## src/rtl/rv_lsu.sv

```systemverilog
// rv_lsu: load/store unit between the multicycle RISC-V datapath and data memory.
// Accepts one request at a time, validates the encoding and alignment, drives a
// word-addressed memory port with byte strobes, and waits for mem_ack with a
// timeout. It then returns a single-cycle response with extended load data.
module rv_lsu #(
  parameter int unsigned TIMEOUT_CYCLES = 255
) (
  input  logic        clk,
  input  logic        reset,
  input  logic        req_valid,
  output logic        req_ready,
  input  logic        req_we,
  input  logic [2:0]  req_funct3,
  input  logic [31:0] req_addr,
  input  logic [31:0] req_wdata,
  output logic        rsp_valid,
  output logic [31:0] rsp_rdata,
  output logic        rsp_err,
  output logic        mem_req,
  output logic        mem_we,
  output logic [31:0] mem_addr,
  output logic [3:0]  mem_wstrb,
  output logic [31:0] mem_wdata,
  input  logic        mem_ack,
  input  logic [31:0] mem_rdata
);

  typedef enum logic [1:0] {
    ST_IDLE = 2'd0,
    ST_WAIT = 2'd1,
    ST_RESP = 2'd2
  } state_t;

  // Last counter value still allowed in WAIT before the access is abandoned.
  localparam logic [7:0] TO_LAST = 8'(TIMEOUT_CYCLES - 1);

  // Funct3 must match the direction, and the address must suit the access size.
  function automatic logic req_legal(input logic we, input logic [2:0] f3, input logic [1:0] a);
    logic ok_s;
    case (f3)
      3'b000:  ok_s = 1'b1;
      3'b001:  ok_s = ~a[0];
      3'b010:  ok_s = (a == 2'b00);
      3'b100:  ok_s = ~we;
      3'b101:  ok_s = ~we & ~a[0];
      default: ok_s = 1'b0;
    endcase
    return ok_s;
  endfunction

  // Byte-lane strobes for a store of the given size at the given byte offset.
  function automatic logic [3:0] store_strb(input logic [2:0] f3, input logic [1:0] a);
    logic [3:0] strb_s;
    case (f3[1:0])
      2'b00:   strb_s = 4'b0001 << a;
      2'b01:   strb_s = a[1] ? 4'b1100 : 4'b0011;
      default: strb_s = 4'b1111;
    endcase
    return strb_s;
  endfunction

  // Replicate right-aligned store data across every lane it may land in.
  function automatic logic [31:0] store_data(input logic [2:0] f3, input logic [31:0] d);
    logic [31:0] data_s;
    case (f3[1:0])
      2'b00:   data_s = {4{d[7:0]}};
      2'b01:   data_s = {2{d[15:0]}};
      default: data_s = d;
    endcase
    return data_s;
  endfunction

  // Pick the addressed byte/halfword out of the read word and extend it.
  function automatic logic [31:0] load_ext(input logic [2:0] f3, input logic [1:0] a,
                                           input logic [31:0] d);
    logic [7:0]  byte_s;
    logic [15:0] half_s;
    logic [31:0] res_s;
    byte_s = d[{a, 3'b000} +: 8];
    half_s = d[{a[1], 4'b0000} +: 16];
    case (f3)
      3'b000:  res_s = {{24{byte_s[7]}}, byte_s};
      3'b100:  res_s = {24'h000000, byte_s};
      3'b001:  res_s = {{16{half_s[15]}}, half_s};
      3'b101:  res_s = {16'h0000, half_s};
      default: res_s = d;
    endcase
    return res_s;
  endfunction

  state_t      state_r, next_state_s;
  logic [7:0]  cnt_r, nxt_cnt_s;
  logic        we_r, nxt_we_s;
  logic [2:0]  funct3_r, nxt_funct3_s;
  logic [1:0]  addr_lo_r, nxt_addr_lo_s;
  logic        mem_req_r, nxt_mem_req_s;
  logic        mem_we_r, nxt_mem_we_s;
  logic [31:0] mem_addr_r, nxt_mem_addr_s;
  logic [3:0]  mem_wstrb_r, nxt_mem_wstrb_s;
  logic [31:0] mem_wdata_r, nxt_mem_wdata_s;
  logic        rsp_valid_r, nxt_rsp_valid_s;
  logic        rsp_err_r, nxt_rsp_err_s;
  logic [31:0] rsp_rdata_r, nxt_rsp_rdata_s;
  logic        accept_s;
  logic        legal_s;
  logic        timeout_s;

  assign req_ready = (state_r == ST_IDLE);
  assign accept_s  = req_valid & req_ready;
  assign legal_s   = req_legal(req_we, req_funct3, req_addr[1:0]);
  assign timeout_s = (cnt_r == TO_LAST);

  assign mem_req   = mem_req_r;
  assign mem_we    = mem_we_r;
  assign mem_addr  = mem_addr_r;
  assign mem_wstrb = mem_wstrb_r;
  assign mem_wdata = mem_wdata_r;
  assign rsp_valid = rsp_valid_r;
  assign rsp_err   = rsp_err_r;
  assign rsp_rdata = rsp_rdata_r;

  // State register; reset returns to IDLE immediately.
  always_ff @(posedge clk or posedge reset) begin
    if (reset) begin
      state_r <= ST_IDLE;
    end else begin
      state_r <= next_state_s;
    end
  end

  // Next-state selection: legal requests wait on memory, illegal go straight to RESP.
  always_comb begin
    next_state_s = state_r;
    case (state_r)
      ST_IDLE: begin
        if (accept_s) begin
          next_state_s = legal_s ? ST_WAIT : ST_RESP;
        end else begin
          next_state_s = ST_IDLE;
        end
      end
      ST_WAIT: begin
        if (mem_ack || timeout_s) begin
          next_state_s = ST_RESP;
        end else begin
          next_state_s = ST_WAIT;
        end
      end
      ST_RESP: next_state_s = ST_IDLE;
      default: next_state_s = ST_IDLE;
    endcase
  end

  // Next values of the registered memory-port, response and bookkeeping outputs.
  always_comb begin
    nxt_cnt_s       = cnt_r;
    nxt_we_s        = we_r;
    nxt_funct3_s    = funct3_r;
    nxt_addr_lo_s   = addr_lo_r;
    nxt_mem_req_s   = mem_req_r;
    nxt_mem_we_s    = mem_we_r;
    nxt_mem_addr_s  = mem_addr_r;
    nxt_mem_wstrb_s = mem_wstrb_r;
    nxt_mem_wdata_s = mem_wdata_r;
    nxt_rsp_valid_s = 1'b0;
    nxt_rsp_err_s   = 1'b0;
    nxt_rsp_rdata_s = 32'h0000_0000;
    case (state_r)
      ST_IDLE: begin
        if (accept_s) begin
          nxt_we_s      = req_we;
          nxt_funct3_s  = req_funct3;
          nxt_addr_lo_s = req_addr[1:0];
          nxt_cnt_s     = 8'd0;
          if (legal_s) begin
            nxt_mem_req_s   = 1'b1;
            nxt_mem_we_s    = req_we;
            nxt_mem_addr_s  = {req_addr[31:2], 2'b00};
            nxt_mem_wstrb_s = req_we ? store_strb(req_funct3, req_addr[1:0]) : 4'b0000;
            nxt_mem_wdata_s = req_we ? store_data(req_funct3, req_wdata) : 32'h0000_0000;
          end else begin
            nxt_rsp_valid_s = 1'b1;
            nxt_rsp_err_s   = 1'b1;
          end
        end else begin
          nxt_mem_req_s = 1'b0;
        end
      end
      ST_WAIT: begin
        if (mem_ack) begin
          nxt_mem_req_s   = 1'b0;
          nxt_rsp_valid_s = 1'b1;
          nxt_rsp_rdata_s = we_r ? 32'h0000_0000 : load_ext(funct3_r, addr_lo_r, mem_rdata);
        end else if (timeout_s) begin
          nxt_mem_req_s   = 1'b0;
          nxt_rsp_valid_s = 1'b1;
          nxt_rsp_err_s   = 1'b1;
        end else begin
          nxt_cnt_s = cnt_r + 8'd1;
        end
      end
      ST_RESP: nxt_mem_req_s = 1'b0;
      default: nxt_mem_req_s = 1'b0;
    endcase
  end

  // Output and request-context registers; reset clears any in-flight access.
  always_ff @(posedge clk or posedge reset) begin
    if (reset) begin
      cnt_r       <= 8'd0;
      we_r        <= 1'b0;
      funct3_r    <= 3'b000;
      addr_lo_r   <= 2'b00;
      mem_req_r   <= 1'b0;
      mem_we_r    <= 1'b0;
      mem_addr_r  <= 32'h0000_0000;
      mem_wstrb_r <= 4'b0000;
      mem_wdata_r <= 32'h0000_0000;
      rsp_valid_r <= 1'b0;
      rsp_err_r   <= 1'b0;
      rsp_rdata_r <= 32'h0000_0000;
    end else begin
      cnt_r       <= nxt_cnt_s;
      we_r        <= nxt_we_s;
      funct3_r    <= nxt_funct3_s;
      addr_lo_r   <= nxt_addr_lo_s;
      mem_req_r   <= nxt_mem_req_s;
      mem_we_r    <= nxt_mem_we_s;
      mem_addr_r  <= nxt_mem_addr_s;
      mem_wstrb_r <= nxt_mem_wstrb_s;
      mem_wdata_r <= nxt_mem_wdata_s;
      rsp_valid_r <= nxt_rsp_valid_s;
      rsp_err_r   <= nxt_rsp_err_s;
      rsp_rdata_r <= nxt_rsp_rdata_s;
    end
  end

endmodule

```

## config.mk

```make
export PLATFORM = asap7
export DESIGN_NAME = rv_lsu
export DESIGN_NICKNAME = d
export VERILOG_FILES = /design/src/rtl/rv_lsu.sv
export SDC_FILE = /design/constraint.sdc
export NUM_CORES = 1
export LEC_CHECK = 0
export BUFFER_PORTS_ARGS = -buffer_cell BUFx2_ASAP7_75t_R
export CELL_PAD_IN_SITES_DETAIL_PLACEMENT = 1
export CELL_PAD_IN_SITES_GLOBAL_PLACEMENT = 1
export CORE_MARGIN = 1
export CORE_UTILIZATION = 37
export CORNER = BC
export DETAILED_ROUTE_END_ITERATION = 6
export GPL_ROUTABILITY_DRIVEN = 0
export PLACE_DENSITY_LB_ADDON = 0.2
export SLEW_MARGIN = 5
export SYNTH_ARGS = -nofsm -noshare
export SYNTH_HDL_FRONTEND = slang
export SYNTH_SLANG_ARGS = --single-unit
```

## constraint.sdc

```tcl
# times in ps, capacitances in fF
create_clock -name clk -period 220 [get_ports clk]
set_clock_uncertainty 5 [all_clocks]
set_input_delay 22 -clock clk [delete_from_list [all_inputs] [get_ports clk]]
set_output_delay 22 -clock clk [all_outputs]
set_load 3 [all_outputs]
```

Yosys cells after proc, flatten, opt, wreduce, memory -nomap -nowiden. Cells that the tools add are included. Widths: inputs -> output; s select.

Flip-flop bits (word level): 118. Input port bits: 104. Output and inout port bits: 105. Logic and storage cells: 77.

Add/sub/neg operators: 1. Eq/ne operators: 15. Shift operators: 3. Multiplexer cells: 30. Bitwise gates (word level): 4. Reduce and logical (&&, ||, !) cells: 11.

Operators by type and width (number): $mux 32 (4); $pmux 32 s4 (1); $pmux 32 s2 (1); $shiftx 32x6->16 (1); $shiftx 32x6->8 (1); $mux 8 (3); $pmux 8 s2 (1); $eq 3x3->1 const B (4); $mux 1 (9); $add 8x1->8 const B (1); $eq 8x8->1 const B (1); $mux 4 (2); $pmux 4 s2 (1); $eq 3x1->1 const B (2); $logic_not 2->1 (3); $logic_not 3->1 (2); $mux 2 (3); $pmux 1 s2 (3); $pmux 1 s5 (1); $eq 2x1->1 const B (2); $ne 2x2->1 const B (2); $pmux 2 s2 (1); $reduce_and 2->1 (2); $reduce_and 4->1 (1); 10 further kinds (12).

Depth between registers and ports, before layout. Gate-level depths: netlist of run 1.

Depth after elaboration: 6. Depth in mapped cells: 8. Gate-level depth less buffers: 5.

Least setup slack after synthesis of run 1. Ideal clock, no wire load.

Path kind: register -> register. From: register rsp_valid (netlist name). To: register cnt_r[5]. Setup time: 14.6 ps. Arrival time: 182.4 ps. Required time: 200.4 ps. Path slack: 18.0 ps. Stages on the path, launching flop included: 7. Buffers on the path: 1. Clock period less this slack: 202.0 ps. Cells stage by stage: DFFASRHQNx1 INVx2 OR4x1 BUFx3 OR5x1 XOR2x2 AND2x2.

RTL lines: to (signal assigned) (RTL line 223) `cnt_r <= nxt_cnt_s;`; to (decl) (RTL line 92) `logic [7:0] cnt_r, nxt_cnt_s;`.

==> run summary, run 1 <==
Status: complete, but fails checks
Failing checks: hold timing
Critical path data arrival time: 249 ps
Most frequent cells in the layout: BUFx2 (377), DFFASRHQNx1 (117), TIEHIx1 (117), INVx1 (112), OA21x2 (81)
Max FO, Critical Path: 38
Width of the die: 17.6 um
Worst rel slew slack: 65.6%
Final period utilization: 94.5%
First-pass GRT wire length: 3900 um
Initial core utilization: 37.6%
CP startpoint kind: flip-flop
TritonCTS clock tree: built
MaxCap Viol Count: 0
Top cells by area, synth: DFFASRHQNx1 (49%), OA21x2 (9.2%), AND2x2 (6.7%)
CP max-delay cell: DFFASRHQNx1
Resize count post-CTS: 0
DR pass1 iterations: 3
Via-per-instance ratio: 6.18
Critical path class: flip-flop to flip-flop
Post-CTS setup buffer count: 0
Sequential share of the synthesized area: 49.5%
Post-CTS Hold Buffers: 168
Ratio of cells with drive above 1 in the final layout: 56.4%
Clk slew on worst S/H paths: 11 ps
Fin crit period: 208 ps
Worst path cell trace: AND2x4 -> NAND2x2 -> BUFx3 -> OR2x6 -> AND2x2 -> AO21x2
Seq pwr share: 30.5%
Mapped Cells: 650
CTS Buf Count: 17
Post-synthesis async set-or-reset flop share: 100%
Fillers: 1,839
Port bufs: 206
Drt wl/cell: 1.99 um
Clock Latency Late Sink: 61 ps
Post-synth top flop: DFFASRHQNx1
Max Clk Rate: 4810 MHz
Post-Route WL: 2520 um
Leading area contributor after synthesis: DFFASRHQNx1
Remaining global-route overflow: 0
FP Rows: 57
Netlist cell types: 35
Max-slew violations: 0
Final instance area: 129 um2
Internal power: 1960 uW
Hold Crit Class: input pin to async pin
P per Cell Area: 23,300 mW/mm2
Antenna Cells: 0
Switch Pwr: 1050 uW
Final hold violations: 3
Final setup TNS: 0 ps
Die height: 17.6 um
Vias: 7,830
Tightest Pin Transition: 110 ps
Total track usage: 9.92%
Sw frac: 34.9%
Final ANT Viol Nets: 0
Nets: 1,244
Max clock buf depth: 2
Clock root buffer: BUFx4
Htree depth: 4
Top delay family on crit path: simple AND/OR/NAND/NOR gates
Leakage: 0.0675 uW
DP Area: 112 um2
Syn_area_per_cell: 0.138 um2
RSZ-0062 raised after global routing: false
Post-Syn Area: 89.6 um2
Vias in the first global route: 7,722
Detailed-route DRC error count: 0
CP required: 261 ps
Commonest non-fill, non-tap cell in the layout: BUFx2
Post-DP HPWL: 1720 um
Core area: 239 um2
# setup viols final: 0
Placed Instances: 1,064
Adder-Cell Fraction of Synth Area: 0%
Die area: 308 um2
Gate power share: 39.2%
Seq cells post-synth: 117
Synth top area share: 49.5%
Compound-Gate Fraction of Synth Area: 23.1%
Synth warn: 1
Crit end category: flip-flop
# IOs: 209
Pin count of the biggest net entering global routing: 52
P&R area growth vs syn: 44.2%
Hold_ws: -1.77 ps
Simple-gate portion of the synthesized area: 16.3%
Post-route insts no fill: 1,267
Slowest stage delay, CP: 55 ps
Clock Sinks: 117
Largest family of logic cells by synthesized area: compound AO/OA/AOI/OAI gates
Peak VDD IR: 6.36 mV
Post-synthesis xor/xnor area fraction: 0.716%
Starting DRC count in detailed routing: 80
Clk pwr share: 30.3%
CP bufs+invs: 1
-- per-layer routing --
| layer | part of all wire (%) | GRT usage [%] | wire length, um | vias to the layer above |
|---|---|---|---|---|
| M1 | - | - | - | 2986 |
| M2 | 37 | 21.2 | 935 | 4274 |
| M6 | 0 | 0 | 0 | 0 |
| M3 | 50 | 20.9 | 1260 | 446 |
| M7 | 0 | 0 | 0 | - |
| M5 | 3.8 | 2.58 | 95 | 0 |
| M4 | 9.0 | 3.78 | 227 | 124 |
-- per-stage QoR --
step / setup slack, ps / util [%] / total power [uW]
final: 12.0 / 54.2 / 3010
after global routing: 6.92 / 54.2 / 3110
after CTS: 15.1 / 54.1 / 3020
after detailed placement: 19.7 / 46.8 / 2040
after global placement: 23.0 / 46.8 / 2030
after floorplan: 18.0 / - / 1730
-- power groups by stage --
stage                     registers, uW  logic (uW)  clock network [uW]
final                               918        1180                 910
after global routing                925        1230                 951
after CTS                           919        1180                 922
after detailed placement            932        1100                   0
after global placement              929        1100                   0
after floorplan                     927         806                   0
-- cell type report --
| class | count | area [um2] | share of cell area (%) |
|---|---|---|---|
| sequential | 117 | 44.4 | 34.3 |
| multi-input combinational | 369 | 35.9 | 27.8 |
| timing repair buffer | 401 | 30.1 | 23.3 |
| tie | 119 | 5.21 | 4.03 |
| inverter | 115 | 5.09 | 3.94 |
| clock buffer | 20 | 3.89 | 3.01 |
| tap | 114 | 3.32 | 2.57 |
| clock inverter | 12 | 1.34 | 1.04 |
-- sequential cells by signal (all words and copies together), names as in the netlist, 2 cells and up --
name       cells
addr_lo_r      2
cnt_r          8
funct3_r       3
mem_addr      30
mem_wdata     32
mem_wstrb      4
rsp_rdata     32
-- final timing paths --
| kind | start | to | slack, ps | cells after the start |
|---|---|---|---|---|
| min in group clk | req_wdata[9] | mem_wdata[9] | 3 | 5 |
| hold reg to reg | mem_req | mem_req | 34 | 1 |
| setup / recovery | rsp_valid | mem_wdata[25] | 12 | 6 |
| hold / removal | reset | cnt_r[5] | -2 | 5 |
| max in group asynchronous | reset | mem_wdata[20] | 166 | 5 |
| setup reg to reg | rsp_valid | mem_wdata[25] | 12 | 6 |
-- worst min-delay path: cells and delay by family --
family / cells / cell delay (ps)
buffers and inverters: 5 / 65
-- kinds of logic after synthesis --
kind of cell | count (synthesis)
buffers and inverters | 162
AOI/OAI and AO/OA | 203
other | 2
and+or+nand+nor | 162
DFF | 117
xor gates and xnor gates | 4
-- Yosys cell counts (2+ instances only) --
master / instances
AOI21x1: 2
INVx1: 113
XOR2x2: 4
OR5x1: 2
OR2x2: 8
OR3x1: 36
AO222x2: 5
AND3x1: 31
DFFASRHQNx1: 117
OR4x1: 4
AO21x1: 62
AND2x2: 69
BUFx2: 32
NAND2x1: 6
INVx2: 2
BUFx3: 6
OA21x2: 81
BUFx6f: 4
OAI21x1: 3
AO32x1: 5
OA211x2: 14
BUFx4f: 4
AO21x2: 28
Power figures use the tool's default switching activity.
==> run 2, diff against run 1 <==
--- a/config.mk
+++ b/config.mk
@@ -13,7 +13,7 @@
 export CORNER = BC
 export DETAILED_ROUTE_END_ITERATION = 6
 export GPL_ROUTABILITY_DRIVEN = 0
-export PLACE_DENSITY_LB_ADDON = 0.2
+export PLACE_DENSITY = 0.77
 export SLEW_MARGIN = 5
 export SYNTH_ARGS = -nofsm -noshare
 export SYNTH_HDL_FRONTEND = slang
==> run 2 against run 1 <==
Worst hold slack better by 3.5 ps. Count of clock-buffer cells in the layout grew 4. Design area increased by 0.17%. Fmax up 0.86%. Via count is 1.0% higher. Sequential power up 0.7%. Combinational power hardly changed. Clock power grew 8.4%. The flow now finishes without violations. Critical path type unchanged. Routed wire length rose by 5.9%. Final cell count up 0.39%. Largest power group unchanged. Power rose by 3.1%.
==> run summary, run 2 (same netlist as run 1, synthesis figures left out) <==
Status: completed
Sw frac: 33.8% (-1.1 points)
# setup viols final: 0 (unchanged)
Post-CTS setup buffer count: 0 (unchanged)
Clk pwr share: 31.8% (+1.5 points)
Max FO, Critical Path: 36 (-5.3%)
Antenna Cells: 0 (unchanged)
Starting DRC count in detailed routing: 142 (+78%)
Seq pwr share: 29.8% (-0.7 points)
Crit end category: flip-flop
MaxCap Viol Count: 0 (unchanged)
Final ANT Viol Nets: 0 (unchanged)
M2 Use GR: 21.3% (+0.058 points)
Peak VDD IR: 6.99 mV (+9.8%)
Vias: 7,908 (+1.0%)
Global Route M3 Usage: 23.0% (+2.1 points)
CP max-delay cell: DFFASRHQNx1
Htree depth: 4 (unchanged)
Fin crit period: 206 ps (-1.76 ps)
Most frequent cells in the layout: BUFx2 (383), DFFASRHQNx1 (117), TIEHIx1 (117), INVx1 (112), OA21x2 (81)
Clock Sinks: 117 (unchanged)
Clk slew on worst S/H paths: 13 ps (about the same)
Worst path cell trace: AND2x4 -> NAND2x2 -> NOR2x2 -> BUFx6f -> OA211x2 -> AO21x2
Gate power share: 38.4% (-0.8 points)
Grt M4 use: 3.07% (-0.72 points)
Via-per-instance ratio: 6.22 (+0.60%)
RSZ-0062 raised after global routing: false
Commonest non-fill, non-tap cell in the layout: BUFx2
Resize count post-CTS: 0 (unchanged)
Core area: 239 um2 (unchanged)
Total track usage: 10.5% (+0.60 points)
Vias in the first global route: 8,014 (+3.8%)
Hold Crit Class: input pin to flip-flop
First-pass GRT wire length: 4100 um (+5.1%)
Drt wl/cell: 2.09 um (+5.5%)
Max Clk Rate: 4850 MHz (+0.86%)
Critical path class: flip-flop to flip-flop
Max-slew violations: 0 (unchanged)
Max clock buf depth: 2 (unchanged)
Post-CTS Hold Buffers: 170 (+1.2%)
Final period utilization: 93.7% (-0.80 points)
Internal power: 2050 uW (+4.8%)
Clock root buffer: BUFx4
Worst rel slew slack: 55.1% (-10 points)
Post-Route WL: 2660 um (+5.9%)
Leakage: 0.0677 uW (+0.31%)
# IOs: 209 (unchanged)
FP Rows: 57 (unchanged)
WL M2: 901 um (-3.6%)
Switch Pwr: 1050 uW (about the same)
Critical path data arrival time: 256 ps (+7 ps)
Die area: 308 um2 (unchanged)
Final setup TNS: 0 ps (unchanged)
Routed M3 length: 1380 um (+9.6%)
DR pass1 iterations: 3 (unchanged)
Remaining global-route overflow: 0 (unchanged)
Width of the die: 17.6 um (unchanged)
P&R area growth vs syn: 44.5%
Die height: 17.6 um (unchanged)
DP Worst Slack: 20.8 ps (+1.13 ps)
Detailed-route DRC error count: 0 (unchanged)
Port bufs: 206 (unchanged)
CP startpoint kind: flip-flop
Global route hottest layer: M3
TritonCTS clock tree: built
P per Cell Area: 24,000 mW/mm2 (+2.9%)
Pin count of the biggest net entering global routing: 55 (+5.8%)
Final WS setup: 13.8 ps (+1.76 ps)
CP required: 270 ps (+9 ps)
CTS Buf Count: 17 (unchanged)
Initial core utilization: 37.6% (unchanged)
Ratio of cells with drive above 1 in the final layout: 56.6% (+0.19 points)
Slowest stage delay, CP: 55 ps (about the same)
Clock Latency Late Sink: 62 ps (about the same)
Post-DP HPWL: 1740 um (+1.4%)
M4 routed WL: 232 um (+2.2%)
Tightest Pin Transition: 144 ps (+33.6 ps)
Final hold violations: 0 (-3)
Fillers: 1,795 (-2.4%)
Nets: 1,249 (+0.40%)
-- run 2: cell count changes in the layout (fill, tap and decap cells not counted), sizes merged --
cell,change
BUF,+9
CKINVDC,-1
INV,-3
-- run 2: critical path, delay by kind of cell, from the launching register on --
kind,cells,cell delay (ps)
DFF,1,55
buffers and inverters,1,20
and+or+nand+nor,3,61
AOI/OAI and AO/OA,2,52
-- run 2: power groups by stage --
stage	clock (uW)	combinational (uW)	sequential, uW
after CTS	995	1180	922
after detailed placement	0	1100	935
final	986	1190	924
after global routing	1020	1240	931
after global placement	0	1100	932
after floorplan	0	806	927
-- run 2: through the flow --
step           total power (uW)  std cells  cell area (um2)  hold slack [ps]  util, %
6_report                   3100       1272              129             1.73     54.3
5_1_grt                    3190       1272              129           -0.153     54.3
4_1_cts                    3100       1266              129            0.366     54.1
3_5_place_dp               2040       1064              111             34.0     46.6
3_3_place_gp               2030       1064              111             33.6     46.6
2_1_floorplan              1730        767             94.7             21.5        -
-- run 2: area by class of cell --
type / count / area, um2 / area share [%]
clock buffer: 24 / 4.72 / 3.65
sequential: 117 / 44.4 / 34.3
tie: 119 / 5.21 / 4.02
tap: 114 / 3.32 / 2.57
multi-input combinational: 369 / 35.9 / 27.8
inverter: 115 / 5.07 / 3.92
timing repair buffer: 406 / 30.1 / 23.3
clock inverter: 8 / 0.729 / 0.563
-- run 2: final timing paths --
check / start / end / slack [ps] / cells after the start
worst min-delay path: req_wdata[10] / mem_wdata[10] / 2 / 5
worst min register to register: mem_req / mem_req / 34 / 1
max in group asynchronous: reset / mem_addr[3] / 150 / 6
min in group asynchronous: reset / mem_addr[29] / 11 / 6
worst max register to register: rsp_valid / mem_wstrb[0] / 14 / 6
worst max-delay path: rsp_valid / mem_wstrb[0] / 14 / 6
-- run 2: per-layer routing --
metal / part of all wire (%) / vias up
M1: - / 2996
M2: 34 / 4291
M3: 52 / 476
M4: 8.7 / 145
M5: 5.6 / 0
M6: 0 / 0
M7: 0 / -
==> run 3, diff against run 2 <==
--- a/config.mk
+++ b/config.mk
@@ -14,6 +14,7 @@
 export DETAILED_ROUTE_END_ITERATION = 6
 export GPL_ROUTABILITY_DRIVEN = 0
 export PLACE_DENSITY = 0.77
+export RECOVER_POWER = 50
 export SLEW_MARGIN = 5
 export SYNTH_ARGS = -nofsm -noshare
 export SYNTH_HDL_FRONTEND = slang
==> run 3 against run 2 <==
Final cell count unchanged. Non-clock buffer count unchanged. Sequential power about the same. Via count up 0.24%. Die area unchanged. Routed wire length up 0.23%. Utilization about the same. Combinational power about the same. Sequential share of layout area about the same.
==> run summary, run 3 (same netlist as run 1, synthesis figures left out) <==
Status: completed
Sw frac: 33.8% (about the same)
Clk pwr share: 31.8% (about the same)
Max-slew violations: 0 (unchanged)
CP bufs+invs: 1 (unchanged)
Switch Pwr: 1050 uW (about the same)
DR pass1 iterations: 3 (unchanged)
Hold_ws: 1.76 ps (+0.0306 ps)
Leakage: 0.0676 uW (-0.22%)
Core area: 239 um2 (unchanged)
First-pass GRT wire length: 4100 um (unchanged)
P per Cell Area: 24,000 mW/mm2 (about the same)
Instance count on the critical path: 6 (unchanged)
Crit end category: flip-flop
Max clock buf depth: 2 (unchanged)
Fillers: 1,797 (+0.11%)
Final hold violations: 0 (unchanged)
Seq pwr share: 29.8% (about the same)
CP startpoint: rsp_valid
Detailed-route DRC error count: 0 (unchanged)
Htree depth: 4 (unchanged)
Post-CTS Hold Buffers: 170 (unchanged)
Tightest Pin Transition: 202 ps (+58.4 ps)
Worst rel slew slack: 36.9% (-18 points)
Fin crit period: 205 ps (-1.05 ps)
CP required: 270 ps (about the same)
Nets: 1,249 (unchanged)
Total track usage: 10.5% (unchanged)
Drt wl/cell: 2.10 um (+0.23%)
Resize count post-CTS: 0 (unchanged)
Clock root buffer: BUFx4
Initial core utilization: 37.6% (unchanged)
Pin count of the biggest net entering global routing: 55 (unchanged)
Critical path data arrival time: 255 ps (about the same)
Post-CTS setup buffer count: 0 (unchanged)
# IOs: 209 (unchanged)
Starting DRC count in detailed routing: 117 (-18%)
Slowest stage delay, CP: 55 ps (about the same)
Final WS setup: 14.9 ps (+1.05 ps)
FP Rows: 57 (unchanged)
Top delay family on crit path: simple AND/OR/NAND/NOR gates
Internal power: 2050 uW (about the same)
TritonCTS clock tree: built
Die height: 17.6 um (unchanged)
Commonest non-fill, non-tap cell in the layout: BUFx2
Clock Sinks: 117 (unchanged)
MaxCap Viol Count: 0 (unchanged)
Clock Latency Late Sink: 61 ps (about the same)
Max FO, Critical Path: 36 (unchanged)
CTS Buf Count: 17 (unchanged)
Final ANT Viol Nets: 0 (unchanged)
Critical path class: flip-flop to flip-flop
R2r startpoint: rsp_valid
Worst Hold Path Cells: 5 (unchanged)
P&R area growth vs syn: 44.4% (about the same)
DP Worst Slack: 20.8 ps (unchanged)
Peak VDD IR: 6.99 mV (about the same)
Port bufs: 206 (unchanged)
Vias in the first global route: 8,014 (unchanged)
Vias: 7,927 (+0.24%)
Final setup TNS: 0 ps (unchanged)
Clk slew on worst S/H paths: 13 ps (about the same)
Most frequent cells in the layout: BUFx2 (386), DFFASRHQNx1 (117), TIEHIx1 (117), INVx1 (113), OA21x2 (81)
Post-DP HPWL: 1740 um (unchanged)
Worst path cell trace: AND2x4 -> NAND2x2 -> NOR2x2 -> BUFx6f -> OA211x2 -> AO21x2
Gate power share: 38.4% (about the same)
Width of the die: 17.6 um (unchanged)
# setup viols final: 0 (unchanged)
Ratio of cells with drive above 1 in the final layout: 56.5% (-0.086 points)
Remaining global-route overflow: 0 (unchanged)
Die area: 308 um2 (unchanged)
Hold Startpoint: req_wdata[10]
Post-Route WL: 2670 um (+0.23%)
Antenna Cells: 0 (unchanged)
Max Clk Rate: 4870 MHz (+0.51%)
Worst Reg-to-Reg Cells: 6 (unchanged)
Via-per-instance ratio: 6.23 (+0.24%)
Final period utilization: 93.2% (-0.48 points)
CP max-delay cell: DFFASRHQNx1
RSZ-0062 raised after global routing: false
CP startpoint kind: flip-flop
Hold Crit Class: input pin to flip-flop
[run 3: changes by cell type in the layout (fill, tap and decap cells not counted)]
cell / change
BUFx3: -2
BUFx6f: -1
BUFx2: +3
INVx1: +1
INVx2: -1
[run 3: routing by layer]
| metal | up-vias | GRT usage (%) | routed length (um) |
|---|---|---|---|
| M4 | 145 | 3.07 | 230 |
| M2 | 4300 | 21.3 | 906 |
| M6 | 0 | 0 | 0 |
| M3 | 486 | 23.0 | 1380 |
| M1 | 2996 | - | - |
| M7 | - | 0 | 0 |
| M5 | 0 | 3.97 | 150 |
[run 3: worst paths after layout]
check	to	slack, ps
setup / recovery	mem_wstrb[0]	15
hold / removal	mem_wdata[10]	2
setup reg to reg	mem_wstrb[0]	15
hold reg to reg	mem_req	34
max in group asynchronous	mem_wdata[13]	111
min in group asynchronous	mem_addr[22]	26
[run 3: layout make-up]
cell class              count  area, um2  area share (%)
clock buffers              24       4.72            3.65
inverters                 115       5.06            3.91
clock inverters             8      0.729           0.564
tie cells                 119       5.21            4.02
repair buffers            406       30.0            23.2
well taps                 114       3.32            2.57
multi-input cells         369       35.9            27.8
flip-flops and latches    117       44.4            34.3
[run 3: power by group through the flow]
stage               Sequential (uW)  Clock [uW]  Combinational (uW)
floorplan                       927           0                 806
global placement                932           0                1100
detailed placement              935           0                1100
CTS                             922         995                1180
global route                    932        1020                1240
finish                          925         986                1190
[run 3: metrics by stage]
stage	util (%)	total power, uW	instance area [um2]	cells
after floorplan	-	1730	94.7	767
after global placement	46.6	2030	111	1064
after detailed placement	46.6	2040	111	1064
after CTS	54.1	3100	129	1266
after global routing	54.2	3190	129	1272
final	54.2	3100	129	1272
[run 3: tightest hold or removal path, cell delays in order]
cell and delay [ps]:
BUFx2 11, OA21x2 11, AO21x1 12, AND3x1 11, AO21x2 14
